--- src/rtl/jogo_pkg.sv ---
// Shared definitions for the 3x3 game: cell codes, controller states and the
// table of winning lines.
package jogo_pkg;

    localparam logic [1:0] VAZIO = 2'b00;
    localparam logic [1:0] X     = 2'b01;
    localparam logic [1:0] O     = 2'b10;

    localparam int unsigned N_CELLS = 9;
    localparam int unsigned N_LINES = 8;

    typedef enum logic [2:0] {
        INICIAL,
        LIMPA,
        ESPERA,
        VALIDA,
        VERIFICA,
        TROCA,
        INVALIDA,
        FIM
    } estado_t;

    // Rows, columns, then the two diagonals (row-major cell indices).
    localparam int unsigned WIN_LINES [N_LINES][3] = '{
        '{0, 1, 2}, '{3, 4, 5}, '{6, 7, 8},
        '{0, 3, 6}, '{1, 4, 7}, '{2, 5, 8},
        '{0, 4, 8}, '{2, 4, 6}
    };

    function automatic logic [1:0] cell_at(input logic [17:0] tab, input logic [3:0] pos);
        logic [1:0] v;
        v = VAZIO;
        for (int unsigned i = 0; i < N_CELLS; i++) begin
            if (pos == 4'(i)) v = tab[2*i +: 2];
        end
        return v;
    endfunction

endpackage

--- src/rtl/detector_vitoria.sv ---
// Combinational line/full-board detector: flags a completed line of the given
// symbol and whether every cell is occupied.
module detector_vitoria
    import jogo_pkg::*;
(
    input  logic [17:0] tabuleiro,
    input  logic [1:0]  simbolo,
    output logic        linha_ok,
    output logic        cheio
);

    always_comb begin
        linha_ok = 1'b0;
        cheio    = 1'b1;
        for (int unsigned l = 0; l < N_LINES; l++) begin
            if (simbolo != VAZIO &&
                tabuleiro[2*WIN_LINES[l][0] +: 2] == simbolo &&
                tabuleiro[2*WIN_LINES[l][1] +: 2] == simbolo &&
                tabuleiro[2*WIN_LINES[l][2] +: 2] == simbolo)
                linha_ok = 1'b1;
        end
        for (int unsigned i = 0; i < N_CELLS; i++) begin
            if (tabuleiro[2*i +: 2] == VAZIO) cheio = 1'b0;
        end
    end

endmodule

--- src/rtl/board_move_ctrl.sv ---
// Move controller for the 3x3 game: validates and writes moves into the board
// register, detects win/draw and drives the downstream turn-toggle flip-flop.
module board_move_ctrl
    import jogo_pkg::*;
#(
    parameter int unsigned TIMEOUT_CYCLES = 0
) (
    input  logic        clk,
    input  logic        clear_n,
    input  logic        start,
    input  logic        jogar,
    input  logic [3:0]  posicao,
    input  logic [1:0]  jogador,
    output logic [17:0] tabuleiro,
    output logic        troca_jogador,
    output logic        limpa_jogador,
    output logic        jogada_invalida,
    output logic        tempo_esgotado,
    output logic        vitoria,
    output logic        empate,
    output logic [1:0]  vencedor,
    output logic        fim_jogo
);

    localparam int unsigned TW = (TIMEOUT_CYCLES > 0) ? $clog2(TIMEOUT_CYCLES + 1) : 1;
    localparam logic [TW-1:0] T_LAST = (TIMEOUT_CYCLES > 0) ? TW'(TIMEOUT_CYCLES - 1) : '0;

    estado_t       state_q, state_d;
    logic [17:0]   tab_q, tab_d;
    logic [3:0]    pos_q, pos_d;
    logic [1:0]    jog_q, jog_d;
    logic [TW-1:0] timer_q, timer_d;
    logic          tout_q, tout_d;
    logic          vit_q, vit_d;
    logic          emp_q, emp_d;
    logic [1:0]    venc_q, venc_d;
    logic          linha_ok, cheio;

    detector_vitoria u_detector (
        .tabuleiro (tab_q),
        .simbolo   (jog_q),
        .linha_ok  (linha_ok),
        .cheio     (cheio)
    );

    always_ff @(posedge clk or negedge clear_n) begin
        if (!clear_n) begin
            state_q <= INICIAL;
            tab_q   <= '0;
            pos_q   <= '0;
            jog_q   <= '0;
            timer_q <= '0;
            tout_q  <= 1'b0;
            vit_q   <= 1'b0;
            emp_q   <= 1'b0;
            venc_q  <= '0;
        end else begin
            state_q <= state_d;
            tab_q   <= tab_d;
            pos_q   <= pos_d;
            jog_q   <= jog_d;
            timer_q <= timer_d;
            tout_q  <= tout_d;
            vit_q   <= vit_d;
            emp_q   <= emp_d;
            venc_q  <= venc_d;
        end
    end

    // Timer is held at zero outside ESPERA, which gives the clear-on-entry behaviour.
    always_comb begin
        state_d = state_q;
        tab_d   = tab_q;
        pos_d   = pos_q;
        jog_d   = jog_q;
        timer_d = '0;
        tout_d  = 1'b0;
        vit_d   = vit_q;
        emp_d   = emp_q;
        venc_d  = venc_q;
        if (start) begin
            state_d = LIMPA;
            tab_d   = '0;
            vit_d   = 1'b0;
            emp_d   = 1'b0;
            venc_d  = VAZIO;
        end else begin
            case (state_q)
                INICIAL: state_d = INICIAL;
                LIMPA:   state_d = ESPERA;
                ESPERA: begin
                    if (jogar) begin
                        pos_d   = posicao;
                        jog_d   = jogador;
                        state_d = VALIDA;
                    end else if (TIMEOUT_CYCLES > 0 && timer_q == T_LAST) begin
                        tout_d  = 1'b1;
                        state_d = TROCA;
                    end else if (TIMEOUT_CYCLES > 0) begin
                        timer_d = timer_q + 1'b1;
                    end
                end
                VALIDA: begin
                    if (pos_q <= 4'd8 && cell_at(tab_q, pos_q) == VAZIO) begin
                        for (int unsigned i = 0; i < N_CELLS; i++) begin
                            if (pos_q == 4'(i)) tab_d[2*i +: 2] = jog_q;
                        end
                        state_d = VERIFICA;
                    end else begin
                        state_d = INVALIDA;
                    end
                end
                VERIFICA: begin
                    if (linha_ok) begin
                        vit_d   = 1'b1;
                        venc_d  = jog_q;
                        state_d = FIM;
                    end else if (cheio) begin
                        emp_d   = 1'b1;
                        venc_d  = VAZIO;
                        state_d = FIM;
                    end else begin
                        state_d = TROCA;
                    end
                end
                TROCA:    state_d = ESPERA;
                INVALIDA: state_d = ESPERA;
                FIM:      state_d = FIM;
                default:  state_d = INICIAL;
            endcase
        end
    end

    assign tabuleiro       = tab_q;
    assign troca_jogador   = (state_q == TROCA);
    assign tempo_esgotado  = (state_q == TROCA) && tout_q;
    assign limpa_jogador   = (state_q == LIMPA);
    assign jogada_invalida = (state_q == INVALIDA);
    assign fim_jogo        = (state_q == FIM);
    assign vitoria         = vit_q;
    assign empate          = emp_q;
    assign vencedor        = venc_q;

endmodule

--- config.mk ---
export PLATFORM = ihp-sg13g2
export DESIGN_NAME = board_move_ctrl
export DESIGN_NICKNAME = d
export VERILOG_FILES = /design/src/rtl/jogo_pkg.sv /design/src/rtl/detector_vitoria.sv /design/src/rtl/board_move_ctrl.sv
export SDC_FILE = /design/constraint.sdc
export NUM_CORES = 1
export LEC_CHECK = 0
export BUFFER_PORTS_ARGS = -buffer_cell sg13g2_buf_4
export CAP_MARGIN = 20
export CORE_MARGIN = 20
export CORE_UTILIZATION = 45
export CTS_CLUSTER_SIZE = 8
export DETAILED_ROUTE_END_ITERATION = 8
export GPL_TIMING_DRIVEN = 0
export HOLD_SLACK_MARGIN = 0.1
export PLACE_DENSITY_LB_ADDON = 0.08
export SYNTH_ARGS = -nofsm -noshare
export SYNTH_HDL_FRONTEND = slang
export SYNTH_SLANG_ARGS = --single-unit
--- constraint.sdc ---
create_clock -name clk -period 3.1 [get_ports clk]
set_clock_uncertainty 0.2 [all_clocks]
set_input_delay 0.62 -clock clk [delete_from_list [all_inputs] [get_ports clk]]
set_output_delay 0.62 -clock clk [all_outputs]
set_load 0.005 [all_outputs]
=== Word level (Yosys, flattened, before mapping) ===
Cells that the tools add are included.

* Flip-flop bits (word level): 31
* Bits of input ports: 10
* Output and inout bits: 27
* Logic and storage cells: 164

* $lt $le $gt $ge: 1
* Equality and inequality tests: 26
* Multiplexer cells: 57
* Bitwise logic cells: 1
* Reductions and logical operators: 64

{| class="wikitable"
|+ Operator list
! operator !! count
|-
| $mux W18 || 3
|-
| $mux W2 || 27
|-
| $reduce_and A3 Y1 || 11
|-
| $reduce_bool A2 Y1 || 15
|-
| $mux W1 || 24
|-
| $logic_and A1 B1 Y1 || 22
|-
| $logic_not A2 Y1 || 10
|-
| $eq A2 B2 Y1 || 9
|-
| $pmux W3 S6 || 1
|-
| $eq A4 B3 Y1 const B || 4
|-
| $eq A3 B3 Y1 const B || 4
|-
| $eq A4 B2 Y1 const B || 2
|-
| $eq A3 B2 Y1 const B || 2
|-
| $mux W3 || 2
|-
| $eq A4 B1 Y1 const B || 1
|-
| $eq A4 B4 Y1 const B || 1
|-
| $le A4 B4 Y1 const B || 1
|-
| $logic_not A4 Y1 || 1
|-
| $reduce_and A2 Y1 || 2
|-
| $eq A3 B1 Y1 const B || 1
|-
| $logic_not A3 Y1 || 1
|-
| $ne A3 B3 Y1 const B || 1
|-
| $reduce_bool A3 Y1 || 1
|-
| $reduce_or A3 Y1 || 1
|-
| 2 further kinds || 2
|}

=== Logic depth before layout (Yosys ltp) ===
Gate-level depths: netlist of the first run.

* Word-level depth: 17
* Depth in mapped cells: 8
* Mapped depth without buffers: 6

=== Cells and area by module ===
From an unflattened synthesis of the first run, not the netlist that was laid out.

* Cell total of the unflattened synthesis: 231
* Area, all modules: 3,543.0 um2

{| class="wikitable"
|+ By module, submodules not included
! module !! times used !! cells each !! area each (um2) !! sequential area each (um2)
|-
| board_move_ctrl || 1 || 157 || 2,706.9 || 1,518.7
|-
| detector_vitoria || 1 || 74 || 836.1 || 0.0
|}

=== Worst setup path after synthesis of the first run ===
OpenSTA, ideal clock, no wires.

* Path type: input-to-reg
* Start: input start
* End: register jog_q[0]
* Setup time: 122 ps
* Arrival time: 1,207 ps
* Required time: 2,778 ps
* Slack: 1,571 ps
* Stages: 3
* Buffers on the path: 1
* Cell sequence: buf_1 > nor2_1 > mux2_1

* Cells in the longest elaborated chain, start to end: 2

{| class="wikitable"
|+ RTL lines
! item !! line !! RTL
|-
| start, declared || board_move_ctrl.sv:10 || <nowiki>input logic start,</nowiki>
|-
| $not A1 Y1 (no line) || n/a ||
|-
| $reduce_and A3 Y1 (no line) || n/a ||
|-
| end signal, assigned || board_move_ctrl.sv:61 || <nowiki>jog_q <= jog_d;</nowiki>
|-
| end, declared || board_move_ctrl.sv:31 || <nowiki>logic [1:0] jog_q, jog_d;</nowiki>
|}

Every way passes these cells.
A chain may end at the register's enable or synchronous reset.

=== Worst setup path after layout of the first run ===
* Start: register pos_q[1]
* End: register tab_q[10] (netlist: tabuleiro[10])

* Cells in the longest elaborated chain, start to end: 16
* Elaborated cells on any way between the ends: 26
* Those cells by class: order compare (1); eq/ne (8); mux (11); reduce/logical (6)

{| class="wikitable"
|+ RTL lines
! item !! line !! RTL
|-
| start, declared || board_move_ctrl.sv:30 || <nowiki>logic [3:0] pos_q, pos_d;</nowiki>
|-
| start signal, assigned || board_move_ctrl.sv:60 || <nowiki>pos_q <= pos_d;</nowiki>
|-
| $logic_not A4 Y1 || jogo_pkg.sv:34 || <nowiki>if (pos == 4'(i)) v = tab[2*i +: 2];</nowiki>
|-
| $mux W2 (9 in series) || jogo_pkg.sv:34 ||
|-
| $mux W2 || board_move_ctrl.sv:88 || <nowiki>case (state_q)</nowiki>
|-
| $mux W2 || board_move_ctrl.sv:81 || <nowiki>if (start) begin</nowiki>
|-
| $logic_not A2 Y1 || board_move_ctrl.sv:104 || <nowiki>if (pos_q <= 4'd8 && cell_at(tab_q, pos_q) == VAZIO) begin</nowiki>
|-
| $logic_and A1 B1 Y1 || board_move_ctrl.sv:104 ||
|-
| $reduce_bool A2 Y1 (no line) || n/a ||
|-
| $reduce_and A3 Y1 (no line) (*) || n/a ||
|-
| end signal, assigned || board_move_ctrl.sv:59 || <nowiki>tab_q <= tab_d;</nowiki>
|-
| end, declared || board_move_ctrl.sv:29 || <nowiki>logic [17:0] tab_q, tab_d;</nowiki>
|}

Mark *: on every way between the ends. The rest lies on a longest branch, timed or not. The select of a mux whose other input is x is not followed.

==> metrics.txt, run 1 <==
RD Place Congestion roughly 0.49; pins over their fanout limit 0; Initial Util a little under half; antenna violations before repair 0; Setup WS pre-CTS about 1.2 ns; first-pass GRT wire length 13.8 mm; Hold Path Sink empate; Ys Warns 1; power share of the sequential group approximately half; hold buffers post-CTS 0; Tcrit/Tclk final 62.2%; DR vias/cell ~6.3; CTS tree done; Rows 23; Fmax between 500 and 600 MHz; cts bufs inserted 9; Reg-to-Reg Start pos_q[1]; pwr/cell area roughly 270 nW/um2; Max-Cap Viols 0; Power Total between 1 and 1.5 mW; Area Overhead vs Synth 21.8%; WS Path Type reg2reg; I/O Buffers 34; syn avg cell area around 15 um2; Worst EP required 3.00 ns; VDD IR max roughly 0.0039 V; Synth Register Bits 31; Synth Cell Area 3730 um2; die width around 130 um; clock transition at the registers of the reported paths around 0.04 ns; status complete, no violations; CTS H-tree depth 3; die span in y 131 um; CP max stage cell a221oi_1; share of layout cells above drive strength 1 16.0%; Sw Share between 20 and 30%; relative slew slack approximately nine tenths; Final min period a little under 2 ns; core area around 7900 um2; Util after Layout around 58%; logic gate share of total power between 30% and 40%; CP most frequent cell buf_1; HP Start empate; Startpoint Class register; ANT cells 0; Yosys top cell by area dfrbpq_1; RSZ-0062 raised after global routing false; detailed-route DRC error count 0; final worst slack approximately 1.2 ns; Final Hold Fails 0; worst skew pair latency between 0.2 and 0.25 ns; hold depth 2; number of well taps 0; crit-path max FO 8; antenna-violating nets left 0; post-CTS setup buffers 0; slew at the pin with the worst max-slew slack around 0.27 ns; clock sink total 31; GR Overflow Total 0; Root Buffer buf_4; CP max stage delay ~0.26 ns; via count 2,036; worst reg2reg path depth 10; critical path data arrival time roughly 1.8 ns; Initial DRC Count about 120; top-area cell type share of the netlist area around two fifths; clock share of power around 17%; r2r endpoint tabuleiro[10]; die footprint 17,200 um2; CP top delay family buffers and inverters; Final Max Tran Viols 0; largest net degree at the start of global routing 9; class of the worst hold path reg2reg; HPWL Detailed between 6 and 7 mm; vias in the first global route 2,120; crit-path cells buf_8, buf_1, inv_1, nand2_1, o21ai_1, a221oi_1, buf_2, buf_1, nand4_1, a21oi_1; Post-Synthesis Cells about 260; nets@finish 336; reg2reg setup slack between 1 and 1.5 ns; Int Power 0.878 mW; Netlist cell types 29; Seq/Total Area, Yosys between 40 and 50%; drt first pass iters 4; Avg WL per Cell about 27 um; Max Root-Sink Buffers 2; Global Route Usage Sum 7.24%; post-CTS resize count 0; top post-synthesis cells by area dfrbpq_1, nand4_1, or3_1; leakage power approximately 230 nW; switching power ~0.36 mW; DRT Wirelength roughly 8.7 mm; Mapped Nets about 270; post-route setup TNS 0 ns; CP Capture Type register; Buf/Inv on CP 5; I/O Pins 37; endpoints failing setup 0; commonest register cell after synthesis dfrbpq_1
==> final cells by class <==
class | count | area [um2]
plain buffers | 15 | 151
clock buffers | 9 | 131
clock inverters | 1 | 5.44
fillers | 451 | 3350
inverters | 23 | 127
multi-input cells | 186 | 1920
flip-flops and latches | 31 | 1520
tie cells | 1 | 7.26
repair buffers | 59 | 675
==> flip-flops by register name (all words and copies together) (netlist names) <==
register and flops:
empate 1, vitoria 1, tabuleiro 18, state_q 3, jog_q 2, pos_q 4
vencedor 2
==> cell usage after synthesis, types with 3 or more instances <==
master / instances
xor2_1: 10
a21oi_1: 21
nand2_1: 11
nand4_1: 21
or3_1: 15
nor3_1: 13
and2_1: 9
buf_1: 11
dfrbpq_1: 31
mux2_1: 5
nand3_1: 18
nor2b_1: 4
or2_1: 3
inv_1: 22
a22oi_1: 7
a221oi_1: 3
nor2_1: 21
o21ai_1: 9
nor4_1: 4
a21o_1: 4
==> placed cells by master, fill, tap and decap left out, types with 3 or more instances in the layout <==
cell type / count
nor4_1: 4
inv_1: 23
a21o_1: 4
buf_1: 36
nand3_1: 18
nor2b_1: 4
a21oi_1: 21
xor2_1: 10
nand4_1: 21
o21ai_1: 9
nor2_1: 21
mux2_1: 5
nand2_1: 11
buf_4: 44
and2_1: 9
dfrbpq_1: 31
nor3_1: 13
a221oi_1: 3
or2_1: 3
a22oi_1: 7
or3_1: 15
==> worst max-delay path by stage <==
stage,startpoint,endpoint,slack [ns],depth (start not counted)
final,pos_q[1],tabuleiro[10],1.17,10
after global routing,pos_q[1],tabuleiro[10],0.98,10
after CTS,pos_q[1],tabuleiro[10],1.18,10
after detailed placement,pos_q[1],tabuleiro[10],1.20,10
after global placement,jogar,jog_q[0],1.36,4
after floorplan,start,jog_q[0],1.57,3
==> per-stage QoR <==
stage	std cells	hold slack [ns]	area (um2)
finish	325	0.123	4540
global route	325	0.136	4540
CTS	325	0.125	4540
detailed placement	315	0.113	4400
global placement	290	0.112	4220
floorplan	256	0.0993	3730
==> power groups by stage <==
stage / Combinational [mW] / Clock (mW) / Sequential, mW
2_1_floorplan: 0.286 / 0 / 0.621
3_3_place_gp: 0.375 / 0 / 0.630
3_5_place_dp: 0.404 / 0 / 0.629
4_1_cts: 0.406 / 0.210 / 0.622
5_1_grt: 0.448 / 0.224 / 0.627
6_report: 0.408 / 0.206 / 0.623
==> kinds of logic (layout without fill, tap and decap cells) <==
group                  after synthesis  count (layout)  synth area share, %
buffers and inverters               38             107                 7.45
flip-flops                          31              31                 40.8
AO/OA/AOI/OAI                       44              44                 11.9
XOR/XNOR                            10              10                 3.90
other                                1               1                0.195
AND/OR/NAND/NOR                    127             127                 33.4
multiplexers                         5               5                 2.43
==> per-layer routing <==
layer   share of wire [%]  wire length, um  vias up  track usage (%)
Metal4                3.5              300        0            0.109
Metal5                  0                0        -                0
Metal1                  -                -     1076                -
Metal3                 46             3990       38             11.3
Metal2                 51             4390      922             18.4
==> worst register-to-register path, stage delays in order (launching register included) <==
cell and delay, ns:
dfrbpq_1 0.19, buf_8 0.07, buf_1 0.15, inv_1 0.13, nand2_1 0.11, o21ai_1 0.09, a221oi_1 0.26, buf_2 0.16
buf_1 0.16, nand4_1 0.17, a21oi_1 0.10
No activity file was read; power rests on OpenSTA's default activity.
==> run 2: changes to the inputs <==
==> constraint.sdc (replaced) <==
create_clock -name clk -period 1.7 [get_ports clk]
set_clock_uncertainty 0.2 [all_clocks]
set_input_delay 0.34 -clock clk [delete_from_list [all_inputs] [get_ports clk]]
set_output_delay 0.34 -clock clk [all_outputs]
set_load 0.005 [all_outputs]
==> metrics.txt, run 2 (same netlist as run 1, synthesis figures left out) <==
detailed-route DRC error count 0 (unchanged); Final Hold Fails 0 (unchanged); dpl cells 315 (unchanged); most frequent cells in the layout buf_4, buf_1, dfrbpq_1, inv_1; CP Capture Type register; antenna violations before repair 0 (unchanged); cts bufs inserted 9 (unchanged); core area 7890 um2 (unchanged); RD Place Congestion 0.487 (unchanged); Fmax 618 MHz (+19%); endpoints failing setup 0 (unchanged); critical path data arrival time 1.51 ns (-0.32 ns); Largest register FFs 18 (unchanged); DRT Wirelength 9.01 mm (+3.7%); vias in the first global route 2,168 (+2.3%); I/O Pins 37 (unchanged); pins over their fanout limit 0 (unchanged); HPWL Detailed 6.79 mm (unchanged); leakage power 218 nW (-5.0%); largest net degree at the start of global routing 9 (unchanged); most common cell after layout, fill and taps aside buf_4; relative slew slack 90.3% (+1.0 points); number of well taps 0 (unchanged); worst skew pair latency 0.22 ns (about the same); share of layout cells above drive strength 1 21.3% (+5.3 points); Global Route Usage Sum 7.40% (+0.16 points); status complete, no violations; Max Root-Sink Buffers 2 (unchanged); die span in y 131 um (unchanged); Placement Cell Area 4400 um2 (unchanged); I/O Buffers 34 (unchanged); Sw Share 28.7% (-0.23 points); Setup WS pre-CTS -0.200 ns (-1.40 ns); power share of the sequential group 47.8% (-2.6 points); Initial DRC Count 177 (+43%); Final min period 1.62 ns (-0.310 ns); final worst slack 0.0828 ns (-1.09 ns); Int Power 1.70 mW (+93%); post-route cell area 4840 um2 (+6.6%); clock share of power 15.7% (-0.9 points); nets@finish 353 (+5.1%); Avg WL per Cell 26.3 um (-1.4%); die width 131 um (unchanged); first-pass GRT wire length 14.1 mm (+2.7%); # fillers 429 (-4.9%); GR Overflow Total 0 (unchanged); Worst EP required 1.60 ns (-1.40 ns); ANT cells 0 (unchanged); drt first pass iters 4 (unchanged); die footprint 17,200 um2 (unchanged); Tcrit/Tclk final 95.1% (+33 points); antenna-violating nets left 0 (unchanged); Initial Util 47.3% (unchanged); Startpoint Class register; register area 1520 um2 (+0.24%); Final Max Tran Viols 0 (unchanged); WS Path Type reg2reg; via count 2,147 (+5.5%); switching power 0.684 mW (+91%); CTS H-tree depth 3 (unchanged); class of the worst hold path reg2reg; Area Overhead vs Synth 29.8%; VDD IR max 0.00907 V (+130%); CTS tree done; clock transition at the registers of the reported paths 0.04 ns (about the same); Max-Cap Viols 0 (unchanged); clock sink total 31 (unchanged); Post-Layout Cell Count 342 (+5.2%); logic gate share of total power 36.5% (+3.5 points); Util after Layout 61.4% (+3.8 points); area of the multi-input gates 1950 um2 (+1.3%); slew at the pin with the worst max-slew slack 0.244 ns (-0.0251 ns); crit-path max FO 8 (unchanged); Root Buffer buf_4; DR vias/cell 6.28 (+0.21%); pwr/cell area 492 nW/um2 (+81%); Rows 23 (unchanged)
run 2: cell count changes in the layout (fill, tap and decap cells not counted), moves of 2 or more:
cell           change
buf_1              -4
buf_2              +5
buf_4              +8
dfrbpq_1           -2
dfrbpq_2           +2
dlygate4sd3_1      +7
nor2_1             -2
nor2_2             +2
run 2: area by class of cell:
type	instances	share of cell area, %
Multi-Input combinational cell	186	40.3
Sequential cell	31	31.5
Timing Repair Buffer	76	19.5
Buffer	15	3.15
Clock buffer	9	2.70
Inverter	23	2.66
Tie cell	1	0.150
Clock inverter	1	0.112
run 2: path summary, 6_finish.rpt:
| check | cells past startpoint | endpoint | slack [ns] | from |
|---|---|---|---|---|
| worst max-delay path | 11 | tabuleiro[16] | 0.08 | pos_q[1] |
| worst min-delay path | 2 | empate | 0.12 | empate |
| worst max register to register | 11 | tabuleiro[16] | 0.08 | pos_q[1] |
| worst min register to register | 2 | empate | 0.12 | empate |
| max in group asynchronous | 3 | empate | 0.70 | clear_n |
| min in group asynchronous | 2 | tabuleiro[8] | 0.28 | clear_n |
run 2: through the flow:
| step | setup TNS (ns) | hold slack (ns) | power (mW) |
|---|---|---|---|
| CTS | 0 | 0.100 | 2.31 |
| finish | 0 | 0.122 | 2.38 |
| global route | -0.00926 | 0.135 | 2.50 |
| floorplan | 0 | 0.0993 | 1.66 |
| global placement | 0 | 0.112 | 1.83 |
| detailed placement | -1.81 | 0.113 | 1.88 |
run 2: repair_timing:
action,4_1_cts,5_1_grt
pin swaps,1,7
resized for setup,12,17
endpoints found under the setup margin,16,20
hold buffers,6,1
gates cloned,0,0
setup buffers,4,7
hold endpoints to repair,6,1
run 2: critical path: stages, from the launching register on:
cell	delay [ns]
dfrbpq_1	0.18
buf_8	0.08
buf_4	0.09
o21ai_1	0.05
o21ai_1	0.06
and2_1	0.09
nor4_2	0.17
buf_4	0.16
buf_8	0.08
buf_4	0.11
nand4_1	0.12
a21oi_1	0.11
run 2: power groups by stage:
stage | sequential, mW | combinational [mW] | clock [mW]
after global placement | 1.15 | 0.683 | 0
after detailed placement | 1.15 | 0.737 | 0
final | 1.14 | 0.870 | 0.373
after floorplan | 1.13 | 0.522 | 0
after CTS | 1.13 | 0.797 | 0.382
after global routing | 1.14 | 0.946 | 0.409
run 2: routing by layer:
metal	wire (um)	share of wire (%)	global-route usage, %
Metal3	4040	45	11.5
Metal5	0	0	0
Metal2	4610	51	18.9
Metal4	364	4.0	0.218
==> run 3: changes to the inputs <==
--- a/config.mk
+++ b/config.mk
@@ -16,4 +16,5 @@
 export PLACE_DENSITY_LB_ADDON = 0.08
 export SYNTH_ARGS = -nofsm -noshare
 export SYNTH_HDL_FRONTEND = slang
+export SYNTH_HIERARCHICAL = 1
 export SYNTH_SLANG_ARGS = --single-unit
==> metrics.txt, run 3 <==
post-route cell area 4570 um2 (-5.6%); I/O Pins 37 (unchanged); class of the worst hold path in2reg; nets@finish 320 (-9.3%); Metal4 Usage GRT 0% (-0.22 points); DR vias/cell 6.18 (-1.6%); Ys Warns 4 (+3); CTS H-tree depth 3 (unchanged); post-route setup TNS 0 ns (unchanged); final worst slack 0.0755 ns (-0.00737 ns); top-area cell type share of the netlist area 42.9% (+2.1 points); Final Hold Fails 0 (unchanged); Initial Util 48.2% (+1.0 points); clock transition at the registers of the reported paths 0.04 ns (about the same); CP most frequent cell a22oi_1; Util after Layout 62.2% (+0.83 points); Tcrit/Tclk final 95.6% (+0.43 points); top-count cell post-synth dfrbpq_1; first-pass GRT wire length 12.7 mm (-10%); Startpoint Class register; CP max stage delay 0.25 ns (+0.07 ns); HPWL Detailed 6.24 mm (-8.2%); Reg-to-Reg Start jog_q[0]; Fmax 616 MHz (-0.45%); Worst EP required 1.60 ns (about the same); vias in the first global route 1,929 (-11%); Initial DRC Count 72 (-59%); die span in y 129 um (-1.7%); WS Path Type reg2reg; Mapped Nets 241 (-9.4%); Max Root-Sink Buffers 2 (unchanged); Yosys top cell by area dfrbpq_1; core area 7340 um2 (-6.9%); relative slew slack 86.7% (-3.6 points); RSZ-0062 raised after global routing true; Synth Cell Area 3540 um2 (-4.9%); antenna-violating nets left 0 (unchanged); detailed-route DRC error count 0 (unchanged); reg2reg setup slack 0.08 ns (about the same); share of layout cells above drive strength 1 24.9% (+3.6 points); dpl cells 287 (-8.9%); Rows 22 (-4.3%); drt first pass iters 4 (unchanged); syn avg cell area 15.3 um2 (+5.4%); DRT Wirelength 8.32 mm (-7.6%); top post-synthesis cells by area dfrbpq_1, o21ai_1, nor2_1; pins over their fanout limit 0 (unchanged); # fillers 393 (-8.4%); CP Capture Type register; register area 1520 um2 (unchanged); Post-Synthesis Cells 231 (-9.8%); cts bufs inserted 9 (unchanged); commonest register cell after synthesis dfrbpq_1; HP Start jogador[0]; die width 129 um (-1.7%); Max-Cap Viols 0 (unchanged); Largest register FFs 18 (unchanged); RD Place Congestion 0.494 (+1.4%); pwr/cell area 477 nW/um2 (-3.0%); Power Total 2.18 mW (-8.5%); clock sink total 31 (unchanged); largest net degree at the start of global routing 9 (unchanged); VDD IR max 0.00354 V (-61%); worst reg2reg path depth 11 (unchanged); die footprint 16,600 um2 (-3.4%); crit-path cells buf_8, buf_2, or3_1, a22oi_1, or3_1, a22oi_1, o21ai_1, buf_2, o21ai_1, a22oi_1, nor2_1; I/O Buffers 35 (+2.9%); hold_ws 0.107 ns (-0.0158 ns); Metal3 routed WL 3.72 mm (-7.9%); most common cell after layout, fill and taps aside buf_4; slew at the pin with the worst max-slew slack 0.334 ns (+0.0894 ns); CP max stage cell dfrbpq_2; Placement Cell Area 4200 um2 (-4.5%); Area Overhead vs Synth 28.9%; Final min period 1.62 ns (+0.00737 ns); CTS tree done; most frequent cells in the layout buf_4, dfrbpq_1, nor2_1, o21ai_1; Metal4 routed WL 244 um (-33%); global-route Metal2 utilization 17.0% (-1.8 points); Global Route Usage Sum 7.08% (-0.32 points); Synth Register Bits 31 (unchanged); status complete, no violations; Setup WS pre-CTS -0.165 ns (+0.0346 ns); GR Overflow Total 0 (unchanged); critical path data arrival time 1.52 ns (about the same); Final Max Tran Viols 0 (unchanged); worst skew pair latency 0.22 ns (about the same); area of the multi-input gates 1880 um2 (-3.7%); via count 1,909 (-11%); Netlist cell types 32 (+10%); ANT cells 0 (unchanged); Seq/Total Area, Yosys 42.9% (+2.1 points); Root Buffer buf_4; Synth top cells by count dfrbpq_1, nor2_1, o21ai_1, nand3_1; GR Util Metal3 11.9% (+0.40 points); Hold Path Sink jog_q[0]; wire length on Metal2 4.35 mm (-5.5%); Top Usage Layer GRT Metal2; Post-Layout Cell Count 309 (-9.6%); crit-path max FO 8 (unchanged); antenna violations before repair 0 (unchanged); r2r endpoint vencedor[0]; hold depth 2 (unchanged); Avg WL per Cell 26.9 um (+2.2%); leakage power 205 nW (-6.2%); endpoints failing setup 0 (unchanged); number of well taps 0 (unchanged)
[run 3: worst max path at each step]
stage | to | startpoint | cells after the start
after floorplan | vencedor[1] | jog_q[1] | 9
after global placement | vencedor[0] | jog_q[0] | 9
after detailed placement | vencedor[0] | jog_q[0] | 10
after CTS | vencedor[0] | jog_q[1] | 11
after global routing | state_q[1] | jog_q[0] | 10
final | vencedor[0] | jog_q[0] | 11
[run 3: report_power, final]
group | switching (mW) | total, mW | internal [mW]
logic | 0.282 | 0.661 | 0.380
clock network | 0.176 | 0.371 | 0.195
registers | 0.0706 | 1.15 | 1.08
total | 0.528 | 2.18 | 1.65
[run 3: critical path: cells and delay by family, from the launching register on]
family / cells / cell delay [ns]
DFF: 1 / 0.25
buffers and inverters: 3 / 0.29
AOI/OAI and AO/OA: 5 / 0.48
and+or+nand+nor: 3 / 0.28
[run 3: kinds of logic after synthesis]
| family | count (synthesis) | share of synthesized area [%] |
|---|---|---|
| and+or+nand+nor | 128 | 34.9 |
| DFF | 31 | 42.9 |
| buffers and inverters | 12 | 4.10 |
| xor gates and xnor gates | 4 | 1.64 |
| muxes | 5 | 2.61 |
| other | 1 | 0.205 |
| AOI/OAI and AO/OA | 50 | 13.7 |
[run 3: repair_timing]
action,CTS,global route
gates cloned,0,0
hold buffers,3,2
endpoints found under the hold margin,3,2
gates resized for setup,5,18
setup buffers,1,6
endpoints found under the setup margin,5,5
pin swaps,1,14
[run 3: per-layer routing]
metal	share of wire (%)	vias up
Metal2	52	859
Metal1	-	1005
Metal3	45	45
Metal5	0	-
Metal4	2.9	0
[run 3: cell type report]
cell class	count	area share (%)
flip-flops and latches	31	33.3
inverters	4	0.477
multi-input cells	187	41.1
repair buffers	68	19.3
clock buffers	9	2.86
tie cells	1	0.159
clock inverters	1	0.119
plain buffers	8	2.70
